Note: the PDK is modified. The flow below ran on ASAP7 with modified .lib files, in which the cells' delays, pin capacitances and power were randomly rescaled. The results are therefore not those of the original ASAP7. The other PDK files (.lef, .gds, wire RC) are unchanged.

File: src/rtl/dmem_arb_pkg.sv
// Shared types for the data-memory arbiter slice.
// Write-size encoding, FSM states and a write-detect helper.
package dmem_arb_pkg;

  localparam logic [1:0] WR_NONE = 2'b00;
  localparam logic [1:0] WR_BYTE = 2'b01;
  localparam logic [1:0] WR_HALF = 2'b10;
  localparam logic [1:0] WR_WORD = 2'b11;

  localparam int unsigned LOCK_W = 8;

  typedef enum logic [1:0] {
    IDLE  = 2'd0,
    LOCK0 = 2'd1,
    LOCK1 = 2'd2
  } dmem_arb_state_t;

  function automatic logic is_wr(input logic [1:0] wr);
    return wr inside {WR_BYTE, WR_HALF, WR_WORD};
  endfunction

endpackage

File: src/rtl/dmem_arb_lock_timer.sv
// Lock watchdog: counts cycles spent in a lock state and
// flags the cycle that reaches LOCK_MAX.
module dmem_arb_lock_timer #(
  parameter int unsigned LOCK_MAX = 15
) (
  input  logic clk,
  input  logic rst_n,
  input  logic clear_i,
  input  logic enable_i,
  output logic expired_o
);
  import dmem_arb_pkg::*;

  localparam logic [LOCK_W-1:0] LAST = LOCK_W'(LOCK_MAX - 1);

  logic [LOCK_W-1:0] cnt_q;
  logic [LOCK_W-1:0] cnt_d;

  // Fires on the LOCK_MAX-th consecutive lock cycle.
  assign expired_o = enable_i && (cnt_q == LAST);

  always_comb begin
    cnt_d = cnt_q;
    if (clear_i) begin
      cnt_d = '0;
    end else if (enable_i) begin
      cnt_d = cnt_q + 1'b1;
    end
  end

  always_ff @(posedge clk) begin
    if (!rst_n) begin
      cnt_q <= '0;
    end else begin
      cnt_q <= cnt_d;
    end
  end

endmodule

File: src/rtl/dmem_arbiter.sv
// Two-port data-memory arbiter with optional bus lock.
// Define DMEM_ARB_RR_EN for round-robin ties, else port 0 wins.
module dmem_arbiter #(
  parameter int unsigned LOCK_MAX = 15
) (
  input  logic        clk,
  input  logic        rst_n,
  input  logic        req0_valid,
  output logic        req0_ready,
  input  logic [31:0] req0_addr,
  input  logic [1:0]  req0_wr,
  input  logic [31:0] req0_wdata,
  input  logic        req0_lock,
  input  logic        req1_valid,
  output logic        req1_ready,
  input  logic [31:0] req1_addr,
  input  logic [1:0]  req1_wr,
  input  logic [31:0] req1_wdata,
  input  logic        req1_lock,
  output logic        rsp0_valid,
  output logic [31:0] rsp0_rdata,
  output logic        rsp1_valid,
  output logic [31:0] rsp1_rdata,
  output logic [31:0] mem_rd_addr,
  input  logic [31:0] mem_rd_data,
  output logic [1:0]  mem_wr,
  output logic [31:0] mem_wr_addr,
  output logic [31:0] mem_wr_data,
  output logic        owner,
  output logic        lock_timeout
);
  import dmem_arb_pkg::*;

  dmem_arb_state_t state_q, state_d;

  logic        win0;
  logic        acc0, acc1, acc;
  logic        expired;
  logic        tmr_clear, tmr_en;
  logic [31:0] sel_addr, sel_wdata;
  logic [1:0]  sel_wr;
  logic        sel_lock;
  logic        owner_q, to_q;
  logic        pend0_q, pend1_q;
  logic [31:0] hold0_q, hold1_q;

`ifdef DMEM_ARB_RR_EN
  logic last_q;

  // last_q=1 means port 1 was served last, so port 0 wins a tie.
  assign win0 = last_q;

  always_ff @(posedge clk) begin
    if (!rst_n) begin
      last_q <= 1'b1;
    end else if (acc) begin
      last_q <= acc1;
    end
  end
`else
  assign win0 = 1'b1;
`endif

  always_comb begin
    req0_ready = 1'b0;
    req1_ready = 1'b0;
    if (rst_n) begin
      unique case (state_q)
        IDLE: begin
          req0_ready = req0_valid && (!req1_valid || win0);
          req1_ready = req1_valid && (!req0_valid || !win0);
        end
        LOCK0:   req0_ready = req0_valid;
        LOCK1:   req1_ready = req1_valid;
        default: ;
      endcase
    end
  end

  assign acc0 = req0_valid && req0_ready;
  assign acc1 = req1_valid && req1_ready;
  assign acc  = acc0 || acc1;

  always_comb begin
    sel_addr  = '0;
    sel_wr    = WR_NONE;
    sel_wdata = '0;
    sel_lock  = 1'b0;
    unique case (1'b1)
      acc0: begin
        sel_addr  = req0_addr;
        sel_wr    = req0_wr;
        sel_wdata = req0_wdata;
        sel_lock  = req0_lock;
      end
      acc1: begin
        sel_addr  = req1_addr;
        sel_wr    = req1_wr;
        sel_wdata = req1_wdata;
        sel_lock  = req1_lock;
      end
      default: ;
    endcase
  end

  always_comb begin
    mem_rd_addr = '0;
    mem_wr      = WR_NONE;
    mem_wr_addr = '0;
    mem_wr_data = '0;
    if (is_wr(sel_wr)) begin
      mem_wr      = sel_wr;
      mem_wr_addr = sel_addr;
      mem_wr_data = sel_wdata;
    end else if (acc) begin
      mem_rd_addr = sel_addr;
    end
  end

  // Watchdog expiry wins over the lock bit of a same-cycle request.
  always_comb begin
    state_d = state_q;
    unique case (state_q)
      IDLE: begin
        if (acc && sel_lock) begin
          state_d = acc1 ? LOCK1 : LOCK0;
        end
      end
      LOCK0, LOCK1: begin
        if (expired || (acc && !sel_lock)) begin
          state_d = IDLE;
        end
      end
      default: state_d = IDLE;
    endcase
  end

  assign tmr_en    = (state_q != IDLE);
  assign tmr_clear = (state_q == IDLE) || (state_d == IDLE);

  dmem_arb_lock_timer #(
    .LOCK_MAX (LOCK_MAX)
  ) u_timer (
    .clk       (clk),
    .rst_n     (rst_n),
    .clear_i   (tmr_clear),
    .enable_i  (tmr_en),
    .expired_o (expired)
  );

  always_ff @(posedge clk) begin
    if (!rst_n) begin
      state_q <= IDLE;
      owner_q <= 1'b0;
      to_q    <= 1'b0;
      pend0_q <= 1'b0;
      pend1_q <= 1'b0;
      hold0_q <= '0;
      hold1_q <= '0;
    end else begin
      state_q <= state_d;
      to_q    <= expired;
      pend0_q <= acc0 && !is_wr(req0_wr);
      pend1_q <= acc1 && !is_wr(req1_wr);
      if (acc) begin
        owner_q <= acc1;
      end
      if (pend0_q) begin
        hold0_q <= mem_rd_data;
      end
      if (pend1_q) begin
        hold1_q <= mem_rd_data;
      end
    end
  end

  // Memory data arrives a cycle after the address; pass it
  // straight through and keep a copy for the idle cycles.
  assign rsp0_valid   = pend0_q && rst_n;
  assign rsp1_valid   = pend1_q && rst_n;
  assign rsp0_rdata   = rsp0_valid ? mem_rd_data : hold0_q;
  assign rsp1_rdata   = rsp1_valid ? mem_rd_data : hold1_q;
  assign owner        = owner_q;
  assign lock_timeout = to_q;

endmodule

File: config.mk
export PLATFORM = asap7
export DESIGN_NAME = dmem_arbiter
export DESIGN_NICKNAME = d
export VERILOG_FILES = /design/src/rtl/dmem_arb_pkg.sv /design/src/rtl/dmem_arb_lock_timer.sv /design/src/rtl/dmem_arbiter.sv
export SDC_FILE = /design/constraint.sdc
export NUM_CORES = 1
export LEC_CHECK = 0
export ABC_AREA = 1
export BC_NLDM_LIB_FILES = /design/modified/asap7sc7p5t_AO_RVT_FF_nldm_211120.lib /design/modified/asap7sc7p5t_INVBUF_RVT_FF_nldm_220122.lib /design/modified/asap7sc7p5t_OA_RVT_FF_nldm_211120.lib /design/modified/asap7sc7p5t_SIMPLE_RVT_FF_nldm_211120.lib /design/modified/asap7sc7p5t_SEQ_RVT_FF_nldm_220123.lib
export BUFFER_PORTS_ARGS = -buffer_cell BUFx2_ASAP7_75t_R
export CELL_PAD_IN_SITES_DETAIL_PLACEMENT = 0
export CELL_PAD_IN_SITES_GLOBAL_PLACEMENT = 2
export CORE_ASPECT_RATIO = 0.9
export CORE_MARGIN = 1
export CORE_UTILIZATION = 29
export CORNER = BC
export DETAILED_ROUTE_END_ITERATION = 8
export PLACE_DENSITY_LB_ADDON = 0.1
export SYNTH_ARGS = -nofsm -noshare
export SYNTH_HDL_FRONTEND = slang
export SYNTH_SLANG_ARGS = --single-unit
export TNS_END_PERCENT = 20
File: constraint.sdc
# times in ps, capacitances in fF
create_clock -name clk -period 435 [get_ports clk]
set_clock_uncertainty 15 [all_clocks]
set_input_delay 65.25 -clock clk [delete_from_list [all_inputs] [get_ports clk]]
set_output_delay 65.25 -clock clk [all_outputs]
set_load 0.5 [all_outputs]
File: asap7_excerpts/config.mk
# Some lines of asap7/config.mk
# A value set with ?= is a default, which the design's own settings replace.
export DONT_USE_CELLS          = *x1p*_ASAP7* *xp*_ASAP7*
export DONT_USE_CELLS          += SDF* ICG*
export PLACE_DENSITY ?= 0.60
export MIN_ROUTING_LAYER       ?= M2
export MIN_CLK_ROUTING_LAYER   ?= M4
export MAX_ROUTING_LAYER       ?= M7
File: asap7_excerpts/tech.lef
# Some lines of asap7/lef/asap7_tech_1x_201209.lef
LAYER M2
  TYPE ROUTING ;
  DIRECTION HORIZONTAL ;
  WIDTH 0.018 ;
  PITCH 0.045 0.036 ;
END M2
LAYER M3
  TYPE ROUTING ;
  DIRECTION VERTICAL ;
  PITCH 0.036 ;
  WIDTH 0.018 ;
END M3
LAYER M4
  TYPE ROUTING ;
  DIRECTION HORIZONTAL ;
  PITCH 0.048 ;
  WIDTH 0.024 ;
END M4
LAYER M5
  TYPE ROUTING ;
  DIRECTION VERTICAL ;
  PITCH 0.048 ;
  WIDTH 0.024 ;
END M5
LAYER M6
  TYPE ROUTING ;
  DIRECTION HORIZONTAL ;
  PITCH 0.064 ;
  WIDTH 0.032 ;
END M6
LAYER M7
  TYPE ROUTING ;
  DIRECTION VERTICAL ;
  PITCH 0.064 ;
  WIDTH 0.032 ;
  TYPE ROUTING ;
  DIRECTION VERTICAL ;
END M7
# Some lines of asap7/lef/asap7sc7p5t_28_R_1x_220121a.lef
SITE asap7sc7p5t
  CLASS CORE ;
  SIZE 0.054 BY 0.270 ;
END asap7sc7p5t
File: asap7_excerpts/setRC.tcl
# Some lines of asap7/setRC.tcl
# kohm/um and fF/um, for estimates until the routed wires are extracted.
set_layer_rc -layer M2 -resistance 4.62311E-02 -capacitance 1.84542E-01
set_layer_rc -layer M3 -resistance 3.63251E-02 -capacitance 1.53955E-01
set_layer_rc -layer M4 -resistance 2.03083E-02 -capacitance 1.89434E-01
set_layer_rc -layer M5 -resistance 1.93005E-02 -capacitance 1.71593E-01
set_layer_rc -layer M6 -resistance 1.18619E-02 -capacitance 1.76146E-01
set_layer_rc -layer M7 -resistance 1.25311E-02 -capacitance 1.47030E-01
set_wire_rc -signal -resistance 3.23151E-02 -capacitance 1.73323E-01
set_wire_rc -clock -resistance 5.13971E-02 -capacitance 1.44549E-01
File: asap7_excerpts/modified/cells.lib
/* modified .lib (not the original values) */
/* Excerpt of the modified library that the flow read. It holds, for a selection of cell families,
   the type with the most total area after synthesis. Some cells of the worst setup path after
   layout are included. Some of that path's arcs have their delay table, with only the index points
   near the path's slews and loads. Of an arc's conditions, only those that set its delay on the
   path are kept. The other tables are samples, cut to their first index points. Units and nominal
   conditions, the same in each file, are given once. Everything else is left out. */
/* /design/modified/asap7sc7p5t_AO_RVT_FF_nldm_211120.lib (modified) */
library (asap7sc7p5t_AO_RVT_FF_nldm_211120) {
  delay_model : table_lookup;
  capacitive_load_unit (1,ff);
  leakage_power_unit : "1pW";
  time_unit : "1ps";
  voltage_unit : "1V";
  nom_voltage : 0.77;
  lu_table_template (delay_template_7x7_x1) {
    variable_1 : input_net_transition;
    variable_2 : total_output_net_capacitance;
  }
  power_lut_template (power_template_7x7_x1) {
    variable_1 : input_transition_time;
    variable_2 : total_output_net_capacitance;
  }
  cell (AO22x1_ASAP7_75t_R) {
    area : 0.13122;
    leakage_power () {
      value : 61.8147;
    }
    pin (Y) {
      direction : output;
      function : "(A1 * A2) + (B1 * B2)";
      internal_power () {
        related_pin : "B2";
        when : "(!A1 * !A2 * B1)";
        rise_power (power_template_7x7_x1) {
          index_1 ("5, 10");
          index_2 ("0.72, 1.44, 2.88");
          values ( \
            "0.167572, 0.174424, 0.181859", \
            "0.161887, 0.168339, 0.175863" \
          );
        }
      }
    }
    pin (A1) {
      direction : input;
      capacitance : 0.502296;
      rise_capacitance : 0.502296;
      fall_capacitance : 0.502013;
    }
    pin (A2) {
      direction : input;
      capacitance : 0.545823;
      rise_capacitance : 0.539122;
      fall_capacitance : 0.545823;
    }
    pin (B1) {
      direction : input;
      capacitance : 0.531778;
      rise_capacitance : 0.531778;
      fall_capacitance : 0.525496;
    }
    pin (B2) {
      direction : input;
      capacitance : 0.564016;
      rise_capacitance : 0.564016;
      fall_capacitance : 0.563318;
    }
  }
  cell (AO22x2_ASAP7_75t_R) {
    area : 0.1458;
    pin (Y) {
      direction : output;
      function : "(A1 * A2) + (B1 * B2)";
      timing () {
        related_pin : "B1";
        timing_sense : positive_unate;
        timing_type : combinational;
        when : "(!A1 * A2 * B2)";
        cell_rise (delay_template_7x7_x1) {
          index_1 ("40, 80");
          index_2 ("2.88, 5.76");
          values ( \
            "25.966, 30.9742", \
            "30.1925, 35.2857" \
          );
        }
      }
    }
    pin (A1) {
      direction : input;
      capacitance : 0.692972;
      rise_capacitance : 0.692972;
      fall_capacitance : 0.69254;
    }
    pin (A2) {
      direction : input;
      capacitance : 0.753156;
      rise_capacitance : 0.744157;
      fall_capacitance : 0.753156;
    }
    pin (B1) {
      direction : input;
      capacitance : 0.737351;
      rise_capacitance : 0.737351;
      fall_capacitance : 0.728223;
    }
    pin (B2) {
      direction : input;
      capacitance : 0.785007;
      rise_capacitance : 0.785007;
      fall_capacitance : 0.784963;
    }
  }
}
/* /design/modified/asap7sc7p5t_INVBUF_RVT_FF_nldm_220122.lib (modified) */
library (asap7sc7p5t_INVBUF_RVT_FF_nldm_211120) {
  lu_table_template (delay_template_7x7_x1) {
    variable_1 : input_net_transition;
    variable_2 : total_output_net_capacitance;
  }
  cell (BUFx2_ASAP7_75t_R) {
    area : 0.0729;
    leakage_power () {
      value : 62.6246;
    }
    pin (Y) {
      direction : output;
      function : "A";
    }
    pin (A) {
      direction : input;
      capacitance : 0.68091;
      rise_capacitance : 0.68091;
      fall_capacitance : 0.680513;
    }
  }
  cell (BUFx3_ASAP7_75t_R) {
    area : 0.08748;
    pin (Y) {
      direction : output;
      function : "A";
      timing () {
        related_pin : "A";
        timing_sense : positive_unate;
        timing_type : combinational;
        cell_rise (delay_template_7x7_x1) {
          index_1 ("5, 10, 20");
          index_2 ("23.04, 46.08, 92.16");
          values ( \
            "25.7303, 42.2485, 75.2193", \
            "26.937, 43.4527, 76.425", \
            "29.1162, 45.6444, 78.6127" \
          );
        }
      }
    }
    pin (A) {
      direction : input;
      capacitance : 0.818345;
      rise_capacitance : 0.818172;
      fall_capacitance : 0.818345;
    }
  }
  cell (INVx1_ASAP7_75t_R) {
    area : 0.04374;
    leakage_power () {
      value : 24.136;
    }
    pin (Y) {
      direction : output;
      function : "!A";
      timing () {
        related_pin : "A";
        timing_sense : negative_unate;
        timing_type : combinational;
        cell_rise (delay_template_7x7_x1) {
          index_1 ("5, 10, 20");
          index_2 ("0.72, 1.44, 2.88");
          values ( \
            "4.73622, 6.5371, 10.0635", \
            "6.08402, 8.07062, 11.5811", \
            "7.99143, 10.6302, 14.7884" \
          );
        }
      }
    }
    pin (A) {
      direction : input;
      capacitance : 1.00506;
      rise_capacitance : 1.00501;
      fall_capacitance : 1.00506;
    }
  }
}
/* /design/modified/asap7sc7p5t_OA_RVT_FF_nldm_211120.lib (modified) */
library (asap7sc7p5t_OA_RVT_FF_nldm_211120) {
  lu_table_template (delay_template_7x7_x1) {
    variable_1 : input_net_transition;
    variable_2 : total_output_net_capacitance;
  }
  cell (OA21x2_ASAP7_75t_R) {
    area : 0.10206;
    leakage_power () {
      value : 74.5876;
    }
    pin (Y) {
      direction : output;
      function : "(A1 * B) + (A2 * B)";
      timing () {
        related_pin : "A1";
        timing_sense : positive_unate;
        timing_type : combinational;
        cell_rise (delay_template_7x7_x1) {
          index_1 ("40, 80, 160");
          index_2 ("1.44, 2.88, 5.76");
          values ( \
            "18.6532, 20.6482, 24.0463", \
            "22.8879, 24.9098, 28.2785", \
            "28.3104, 30.4996, 33.984" \
          );
        }
      }
    }
    pin (A1) {
      direction : input;
      capacitance : 0.822415;
      rise_capacitance : 0.81146;
      fall_capacitance : 0.822415;
    }
    pin (A2) {
      direction : input;
      capacitance : 0.862492;
      rise_capacitance : 0.862492;
      fall_capacitance : 0.8624;
    }
    pin (B) {
      direction : input;
      capacitance : 0.846307;
      rise_capacitance : 0.846307;
      fall_capacitance : 0.836905;
    }
  }
}
/* /design/modified/asap7sc7p5t_SIMPLE_RVT_FF_nldm_211120.lib (modified) */
library (asap7sc7p5t_SIMPLE_RVT_FF_nldm_250407) {
  lu_table_template (delay_template_7x7) {
    variable_1 : input_net_transition;
    variable_2 : total_output_net_capacitance;
  }
  power_lut_template (power_template_7x7) {
    variable_1 : input_transition_time;
    variable_2 : total_output_net_capacitance;
  }
  cell (AND2x2_ASAP7_75t_R) {
    area : 0.08748;
    cell_leakage_power : 52.092;
    leakage_power () {
      value : 52.092;
    }
    pin (Y) {
      direction : output;
      function : "(A * B)";
      timing () {
        related_pin : "A";
        timing_sense : positive_unate;
        timing_type : combinational;
        cell_rise (delay_template_7x7) {
          index_1 ("5, 10, 20");
          index_2 ("1.44, 2.88, 5.76");
          values ( \
            "18.4713, 21.6342, 27.0901", \
            "19.7043, 22.8641, 28.3128", \
            "21.9046, 25.0812, 30.5461" \
          );
        }
      }
    }
    pin (A) {
      direction : input;
      capacitance : 0.548561;
      rise_capacitance : 0.548561;
      fall_capacitance : 0.537609;
    }
    pin (B) {
      direction : input;
      capacitance : 0.559701;
      rise_capacitance : 0.558855;
      fall_capacitance : 0.559701;
    }
  }
  cell (NAND2x1_ASAP7_75t_R) {
    area : 0.08748;
    cell_leakage_power : 58.4182;
    leakage_power () {
      value : 58.4182;
    }
    pin (Y) {
      direction : output;
      function : "(!A) + (!B)";
    }
    pin (A) {
      direction : input;
      capacitance : 1.1653;
      rise_capacitance : 1.1653;
      fall_capacitance : 1.12893;
    }
    pin (B) {
      direction : input;
      capacitance : 1.16699;
      rise_capacitance : 1.16526;
      fall_capacitance : 1.16699;
    }
  }
  cell (NAND2x2_ASAP7_75t_R) {
    area : 0.1458;
    pin (Y) {
      direction : output;
      function : "(!A) + (!B)";
      timing () {
        related_pin : "B";
        timing_sense : negative_unate;
        timing_type : combinational;
        cell_fall (delay_template_7x7) {
          index_1 ("10, 20, 40");
          index_2 ("2.88, 5.76");
          values ( \
            "9.49779, 13.0195", \
            "11.725, 16.2216", \
            "14.4194, 20.3929" \
          );
        }
      }
    }
    pin (A) {
      direction : input;
      capacitance : 2.26702;
      rise_capacitance : 2.26702;
      fall_capacitance : 2.19909;
    }
    pin (B) {
      direction : input;
      capacitance : 2.3995;
      rise_capacitance : 2.39539;
      fall_capacitance : 2.3995;
    }
  }
  cell (NOR2x1_ASAP7_75t_R) {
    area : 0.08748;
    cell_leakage_power : 31.6523;
    leakage_power () {
      value : 31.6523;
    }
    pin (Y) {
      direction : output;
      function : "(!A * !B)";
      internal_power () {
        related_pin : "B";
        rise_power (power_template_7x7) {
          index_1 ("5, 10");
          index_2 ("0.72, 1.44, 2.88");
          values ( \
            "0.489533, 0.500846, 0.509945", \
            "0.476955, 0.486336, 0.4987" \
          );
        }
      }
    }
    pin (A) {
      direction : input;
      capacitance : 1.18749;
      rise_capacitance : 1.1475;
      fall_capacitance : 1.18749;
    }
    pin (B) {
      direction : input;
      capacitance : 1.20357;
      rise_capacitance : 1.20357;
      fall_capacitance : 1.20143;
    }
  }
  cell (NOR2x2_ASAP7_75t_R) {
    area : 0.1458;
    pin (Y) {
      direction : output;
      function : "(!A * !B)";
      timing () {
        related_pin : "B";
        timing_sense : negative_unate;
        timing_type : combinational;
        cell_rise (delay_template_7x7) {
          index_1 ("20, 40, 80");
          index_2 ("11.52, 23.04, 46.08");
          values ( \
            "22.1536, 35.8568, 63.1533", \
            "27.8876, 41.8031, 69.0006", \
            "36.1499, 53.2029, 81.0586" \
          );
        }
      }
    }
    pin (A) {
      direction : input;
      capacitance : 2.29806;
      rise_capacitance : 2.22227;
      fall_capacitance : 2.29806;
    }
    pin (B) {
      direction : input;
      capacitance : 2.42697;
      rise_capacitance : 2.42697;
      fall_capacitance : 2.42237;
    }
  }
  cell (OR4x1_ASAP7_75t_R) {
    area : 0.10206;
    cell_leakage_power : 52.5834;
    leakage_power () {
      value : 52.5834;
    }
    pin (Y) {
      direction : output;
      function : "(A) + (B) + (C) + (D)";
      timing () {
        related_pin : "A";
        timing_sense : positive_unate;
        timing_type : combinational;
        cell_rise (delay_template_7x7) {
          index_1 ("5, 10, 20");
          index_2 ("0.72, 1.44");
          values ( \
            "12.1836, 14.6992", \
            "13.9244, 16.4431", \
            "16.3241, 18.8929" \
          );
        }
      }
    }
    pin (A) {
      direction : input;
      capacitance : 0.643791;
      rise_capacitance : 0.643791;
      fall_capacitance : 0.642272;
    }
    pin (B) {
      direction : input;
      capacitance : 0.601372;
      rise_capacitance : 0.590101;
      fall_capacitance : 0.601372;
    }
    pin (C) {
      direction : input;
      capacitance : 0.600087;
      rise_capacitance : 0.587673;
      fall_capacitance : 0.600087;
    }
    pin (D) {
      direction : input;
      capacitance : 0.617834;
      rise_capacitance : 0.604337;
      fall_capacitance : 0.617834;
    }
  }
  cell (XNOR2x2_ASAP7_75t_R) {
    area : 0.16038;
    cell_leakage_power : 77.1825;
    leakage_power () {
      value : 77.1825;
    }
    pin (Y) {
      direction : output;
      function : "(A * B) + (!A * !B)";
      timing () {
        related_pin : "A";
        timing_sense : non_unate;
        timing_type : combinational;
        cell_rise (delay_template_7x7) {
          index_1 ("5, 10, 20");
          index_2 ("1.44, 2.88, 5.76");
          values ( \
            "22.6015, 25.0729, 29.5101", \
            "23.8609, 26.3382, 30.7709", \
            "26.0651, 28.5393, 32.9834" \
          );
        }
      }
    }
    pin (A) {
      direction : input;
      capacitance : 1.52596;
      rise_capacitance : 1.51692;
      fall_capacitance : 1.52596;
    }
    pin (B) {
      direction : input;
      capacitance : 1.43022;
      rise_capacitance : 1.43022;
      fall_capacitance : 1.29469;
    }
  }
}
/* /design/modified/asap7sc7p5t_SEQ_RVT_FF_nldm_220123.lib (modified) */
library (asap7sc7p5t_SEQ_RVT_FF_nldm_220123) {
  lu_table_template (delay_template_7x7) {
    variable_1 : input_net_transition;
    variable_2 : total_output_net_capacitance;
  }
  power_lut_template (passive_power_template_7x1) {
    variable_1 : input_transition_time;
  }
  cell (DFFHQNx1_ASAP7_75t_R) {
    area : 0.2916;
    leakage_power () {
      value : 75.349;
    }
    pin (QN) {
      direction : output;
      function : "IQN";
    }
    pin (CLK) {
      direction : input;
      capacitance : 0.741254;
      rise_capacitance : 0.734778;
      fall_capacitance : 0.741254;
      internal_power () {
        when : "(!D * !QN)";
        fall_power (passive_power_template_7x1) {
          index_1 ("5, 10");
          values ( \
            "0.875926, 0.868855" \
          );
        }
      }
    }
    pin (D) {
      direction : input;
      capacitance : 0.882317;
      rise_capacitance : 0.882317;
      fall_capacitance : 0.879344;
    }
    ff (IQN,IQNN) {
      clocked_on : "CLK";
      next_state : "!D";
    }
  }
  cell (DFFHQNx2_ASAP7_75t_R) {
    area : 0.30618;
    pin (QN) {
      direction : output;
      function : "IQN";
      timing () {
        related_pin : "CLK";
        timing_sense : non_unate;
        timing_type : rising_edge;
        cell_fall (delay_template_7x7) {
          index_1 ("20, 40");
          index_2 ("5.76, 11.52");
          values ( \
            "73.9719, 87.1899", \
            "79.3016, 92.5174" \
          );
        }
      }
    }
    pin (CLK) {
      direction : input;
      capacitance : 0.741182;
      rise_capacitance : 0.734729;
      fall_capacitance : 0.741182;
    }
    pin (D) {
      direction : input;
      capacitance : 0.882605;
      rise_capacitance : 0.882605;
      fall_capacitance : 0.879593;
    }
    ff (IQN,IQNN) {
      clocked_on : "CLK";
      next_state : "!D";
    }
  }
}
(results with the modified .lib)
The excerpt's cells in the synthesized netlist
{ "synth_cell_usage": {"columns": ["cell", "count", "area_um2"], "rows": [
  ["DFFHQNx1", 78, 22.745],
  ["AO22x1", 128, 16.796],
  ["NOR2x1", 148, 12.947],
  ["OA21x2", 65, 6.634],
  ["BUFx2", 47, 3.426],
  ["AND2x2", 25, 2.187],
  ["INVx1", 15, 0.656],
  ["BUFx3", 7, 0.612],
  ["NAND2x1", 7, 0.612],
  ["XNOR2x2", 2, 0.321],
  ["AO22x2", 2, 0.292],
  ["NAND2x2", 2, 0.292],
  ["NOR2x2", 2, 0.292],
  ["OR4x1", 1, 0.102],
  ["other types (11)", 105, 11.008],
  ["total", 634, 78.922]
]} }

Worst setup path after layout, arc by arc
Extracted parasitics: loads include the wires, and delays are computed at the effective capacitance, not at the whole load.
{ "layout_launch": {"path_kind": "register -> output", "launch_clock_arrival_ps": 42.4} }
{ "layout_arcs": {"columns": ["cell", "pins", "edge_in_out", "input_wire_delay_ps", "in_slew_ps", "load_cap_fF", "cell_delay_ps", "t_out_ps"], "rows": [
  ["DFFHQNx2", "CLK to QN", "rise to fall", 0.0, 21.9, 6.80, 76.7, 119.1],
  ["NAND2x2", "A to Y", "fall to rise", 0.5, 43.1, 5.47, 28.8, 148.4],
  ["NAND2x2", "B to Y", "rise to fall", 0.4, 33.5, 5.65, 18.7, 167.5],
  ["NOR2x2", "B to Y", "fall to rise", 0.3, 25.2, 20.55, 30.0, 197.8],
  ["AO22x2", "B1 to Y", "rise to rise", 2.9, 67.4, 3.17, 29.3, 230.0],
  ["BUFx3", "A to Y", "rise to rise", 0.2, 16.5, 61.92, 37.0, 267.2],
  ["OA21x2", "A1 to Y", "rise to rise", 38.0, 158.8, 0.97, 27.5, 332.7],
  ["BUFx2", "A to Y", "rise to rise", 0.1, 8.4, 0.80, 10.4, 343.2]
]} }
{ "layout_path_end": {"arrival_time_ps": 343.3, "required_time_ps": 354.8, "path_slack_ps": 11.4} }

(results with the modified .lib)
==> results.yml <==
timing:
  setup_viol: 0
  fmax_mhz: 2360
  hold-worst-slack_ps: 17.6
  rsz0062_at_grt: "false"
  fin_tns_setup_ps: 0
  period_needed_ps: 424
  report.final.slew_viol_count: 0
  fin_crit_sh_pct: 97.4
  slew-limit-headroom_pct: 47.5
  worstMarginPinSlew_ps: 168
  hold_viol: 0
worst_setup_path:
  cp-start-kind: "flop"
  path_max_fanout: 65
  critPathTopFamily: "simple AND/OR/NAND/NOR gates"
  cp.depth: 7
  slowest_delay_ps: 77
  slowest_stage: "DFFHQNx2"
  r2r_cells: 7
  crit_required_ps: 355
  crit_type: "reg -> out"
  cp_num_buf_inv: 2
  arrival_ps: 343
  critPathCaptureType: "output pin"
  crit_top_cell: "NAND2x2"
  crit_chain: "NAND2x2, NAND2x2, NOR2x2, AO22x2, BUFx3, OA21x2, BUFx2"
routing:
  route.m4.wl_um: 405
  drc: 0
  drt_pre_antenna_iters: 4
  via_per_inst: 6.86
  vias: 7187
  wl_m3_um: 1070
  wl_m2_um: 859
  ant_nets: 0
  routed_wl_um: 2580
  wl_per_cell_um: 2.46
  initialDrtViolationCount: 164
die:
  start_util_pct: 29.6
  die_h_um: 17.7
  core_area_um2: 267
  io_pins: 338
  fp.dieArea_um2: 342
  rows: 57
  fp.dieW_um: 19.4
cells_and_area:
  insertedDiodeCount: 0
  layout-drive-gt1-share_pct: 51.3
  instances_no_fill: 1048
  nets: 1099
  final_area_um2: 105
  syn2layout_area_growth_pct: 32.5
cts:
  cts-root-buf: "BUFx4"
  clk_pin_slew_ps: 22
  htree_levels: 3
  cts_buffers: 9
  cts_setup_buffers: 0
  clock_sinks: 78
  cts.path.max_buffers: 2
  insertion_delay_ps: 42
  cts_tree: "built"
grt:
  grt_start_max_net_pins: 68
  grt_first_pass_wirelength_um: 3840
  grt_usage_pct: 8.87
  grt_pass1_vias: 7028
  grt_overflow: 0
logic_synthesis:
  synth_compound_area_share_pct: 38.2
  yosysWarnings: 1
  syn_inst: 634
  yosys.area_share.simple_pct: 24.5
  yosys.area.top_type: "DFFHQNx1"
  synth.area.top_cells: "DFFHQNx1 29%, AO22x1 21%, NOR2x1 16%, OA21x2 8.4%, AO21x1 7.4%"
  synthAdderAreaFrac_pct: 0
  synth_commonest_cells: "148 x NOR2x1, 128 x AO22x1, 78 x DFFHQNx1, 67 x AO21x1, 65 x OA21x2"
  postSynthAreaPerCell_um2: 0.124
  syn-cell-area_um2: 78.9
  synth_xor_area_share_pct: 0.813
  synthFlopType: "DFFHQNx1"
  syn_nets: 804
  synthArstFlopShare_pct: 0
  ys_types: 25
  ys_seq_elements: 78
  seq_area_frac_synth_pct: 28.8
  synth_comb_area_leader: "compound AO/OA/AOI/OAI gates"
  synth_most_common_cell: "NOR2x1"
  yosys.area.top_type_share_pct: 28.8
pwr:
  ir_drop_mv: 2.32
  p_per_area_mw_per_mm2: 7040
  p_leak_nw: 45.5
placement:
  io_buffer_count: 337
  place.gp.congestion: 0.595
  postPlaceCellArea_um2: 103
  place_inst: 1032
  dp_hpwl_um: 1990
min_path:
  min_path_type: "in -> reg"
  whs_path_depth: 2
outcome:
  status: "completed"
flow_run:
  max_cap_viol_count: 0
## placed cells by master (no fill, tap or decap)
cell type     instances
OR4x1                 1
AO21x1               67
DFFHQNx2              1
AND2x2               25
DFFHQNx1             77
NOR2x2                4
INVx1                15
AND2x4               11
XOR2x2                2
AO22x1              128
OA21x2               65
INVx2                 3
NOR3x1                4
OAI21x1               4
BUFx3                 8
BUFx4                 9
AND3x1                2
BUFx2               337
XNOR2x2               2
AOI21x1               1
NAND3x1               3
BUFx6f                3
INVx5                 2
AO22x2                2
CKINVDCx5p33          1
NOR2x1              146
NAND2x1               7
INVx4                 1
INVx8                 1
NAND2x2               2
## cell type report
type                       instances  area, um^2
timing repair buffer             348        25.7
tap                              114        3.32
clock inverter                     7       0.875
fill                            1396         162
inverter                          16       0.714
multi-input combinational        476        50.3
clock buffer                       9       0.919
sequential                        78        22.8
## metrics by stage
stage | utilization (%) | setup slack (ps) | power (W)
finish | 39.2 | 11.4 | 0.000736
global route | 39.2 | 3.07 | 0.000756
detailed placement | 38.5 | 68.2 | 0.000526
floorplan | - | 147 | 0.000454
global placement | 38.5 | 75.5 | 0.000525
CTS | 39.2 | 14.1 | 0.000741
## where the power goes
group	switching, W	leakage, nW	internal, W
registers	0.00000479	6.45	0.000330
clock network	0.000150	0.876	0.0000747
logic	0.0000769	38.2	0.0000990
## state kept, by name, summed over array words and instances, names as in the netlist
register / count
hold0_q: 32
hold1_q: 32
u_timer.cnt_q: 8
state_q: 2
lock_timeout: 1
owner: 1
pend0_q: 1
pend1_q: 1
## routing by layer
layer  track usage [%]  part of all wire [%]  vias to the layer above
M1                   -                     -                     2823
M2                16.1                    33                     3645
M3                15.6                    41                      529
M4                7.47                    16                      190
M5                5.13                   9.7                        0
M6                   0                     0                        0
M7                   0                     0                        -
## cells by family after synthesis
kind of cell              after synthesis
AOI/OAI and AO/OA                     267
xor gates and xnor gates                4
buffers and inverters                  80
DFF                                    78
and+or+nand+nor                       205
## final timing paths
kind / from / end / slack (ps)
min reg2reg: owner / owner / 39
min: mem_rd_data[12] / hold1_q[12] / 18
max reg2reg: state_q[1] / u_timer.cnt_q[7] / 173
max: state_q[1] / mem_wr_addr[20] / 11
## what timing repair did
action                     4_1_cts  5_1_grt
setup endpoints to repair        0       28
hold buffers                     0        0
gates resized for setup          0        1
(Power assumes the default switching activity.)
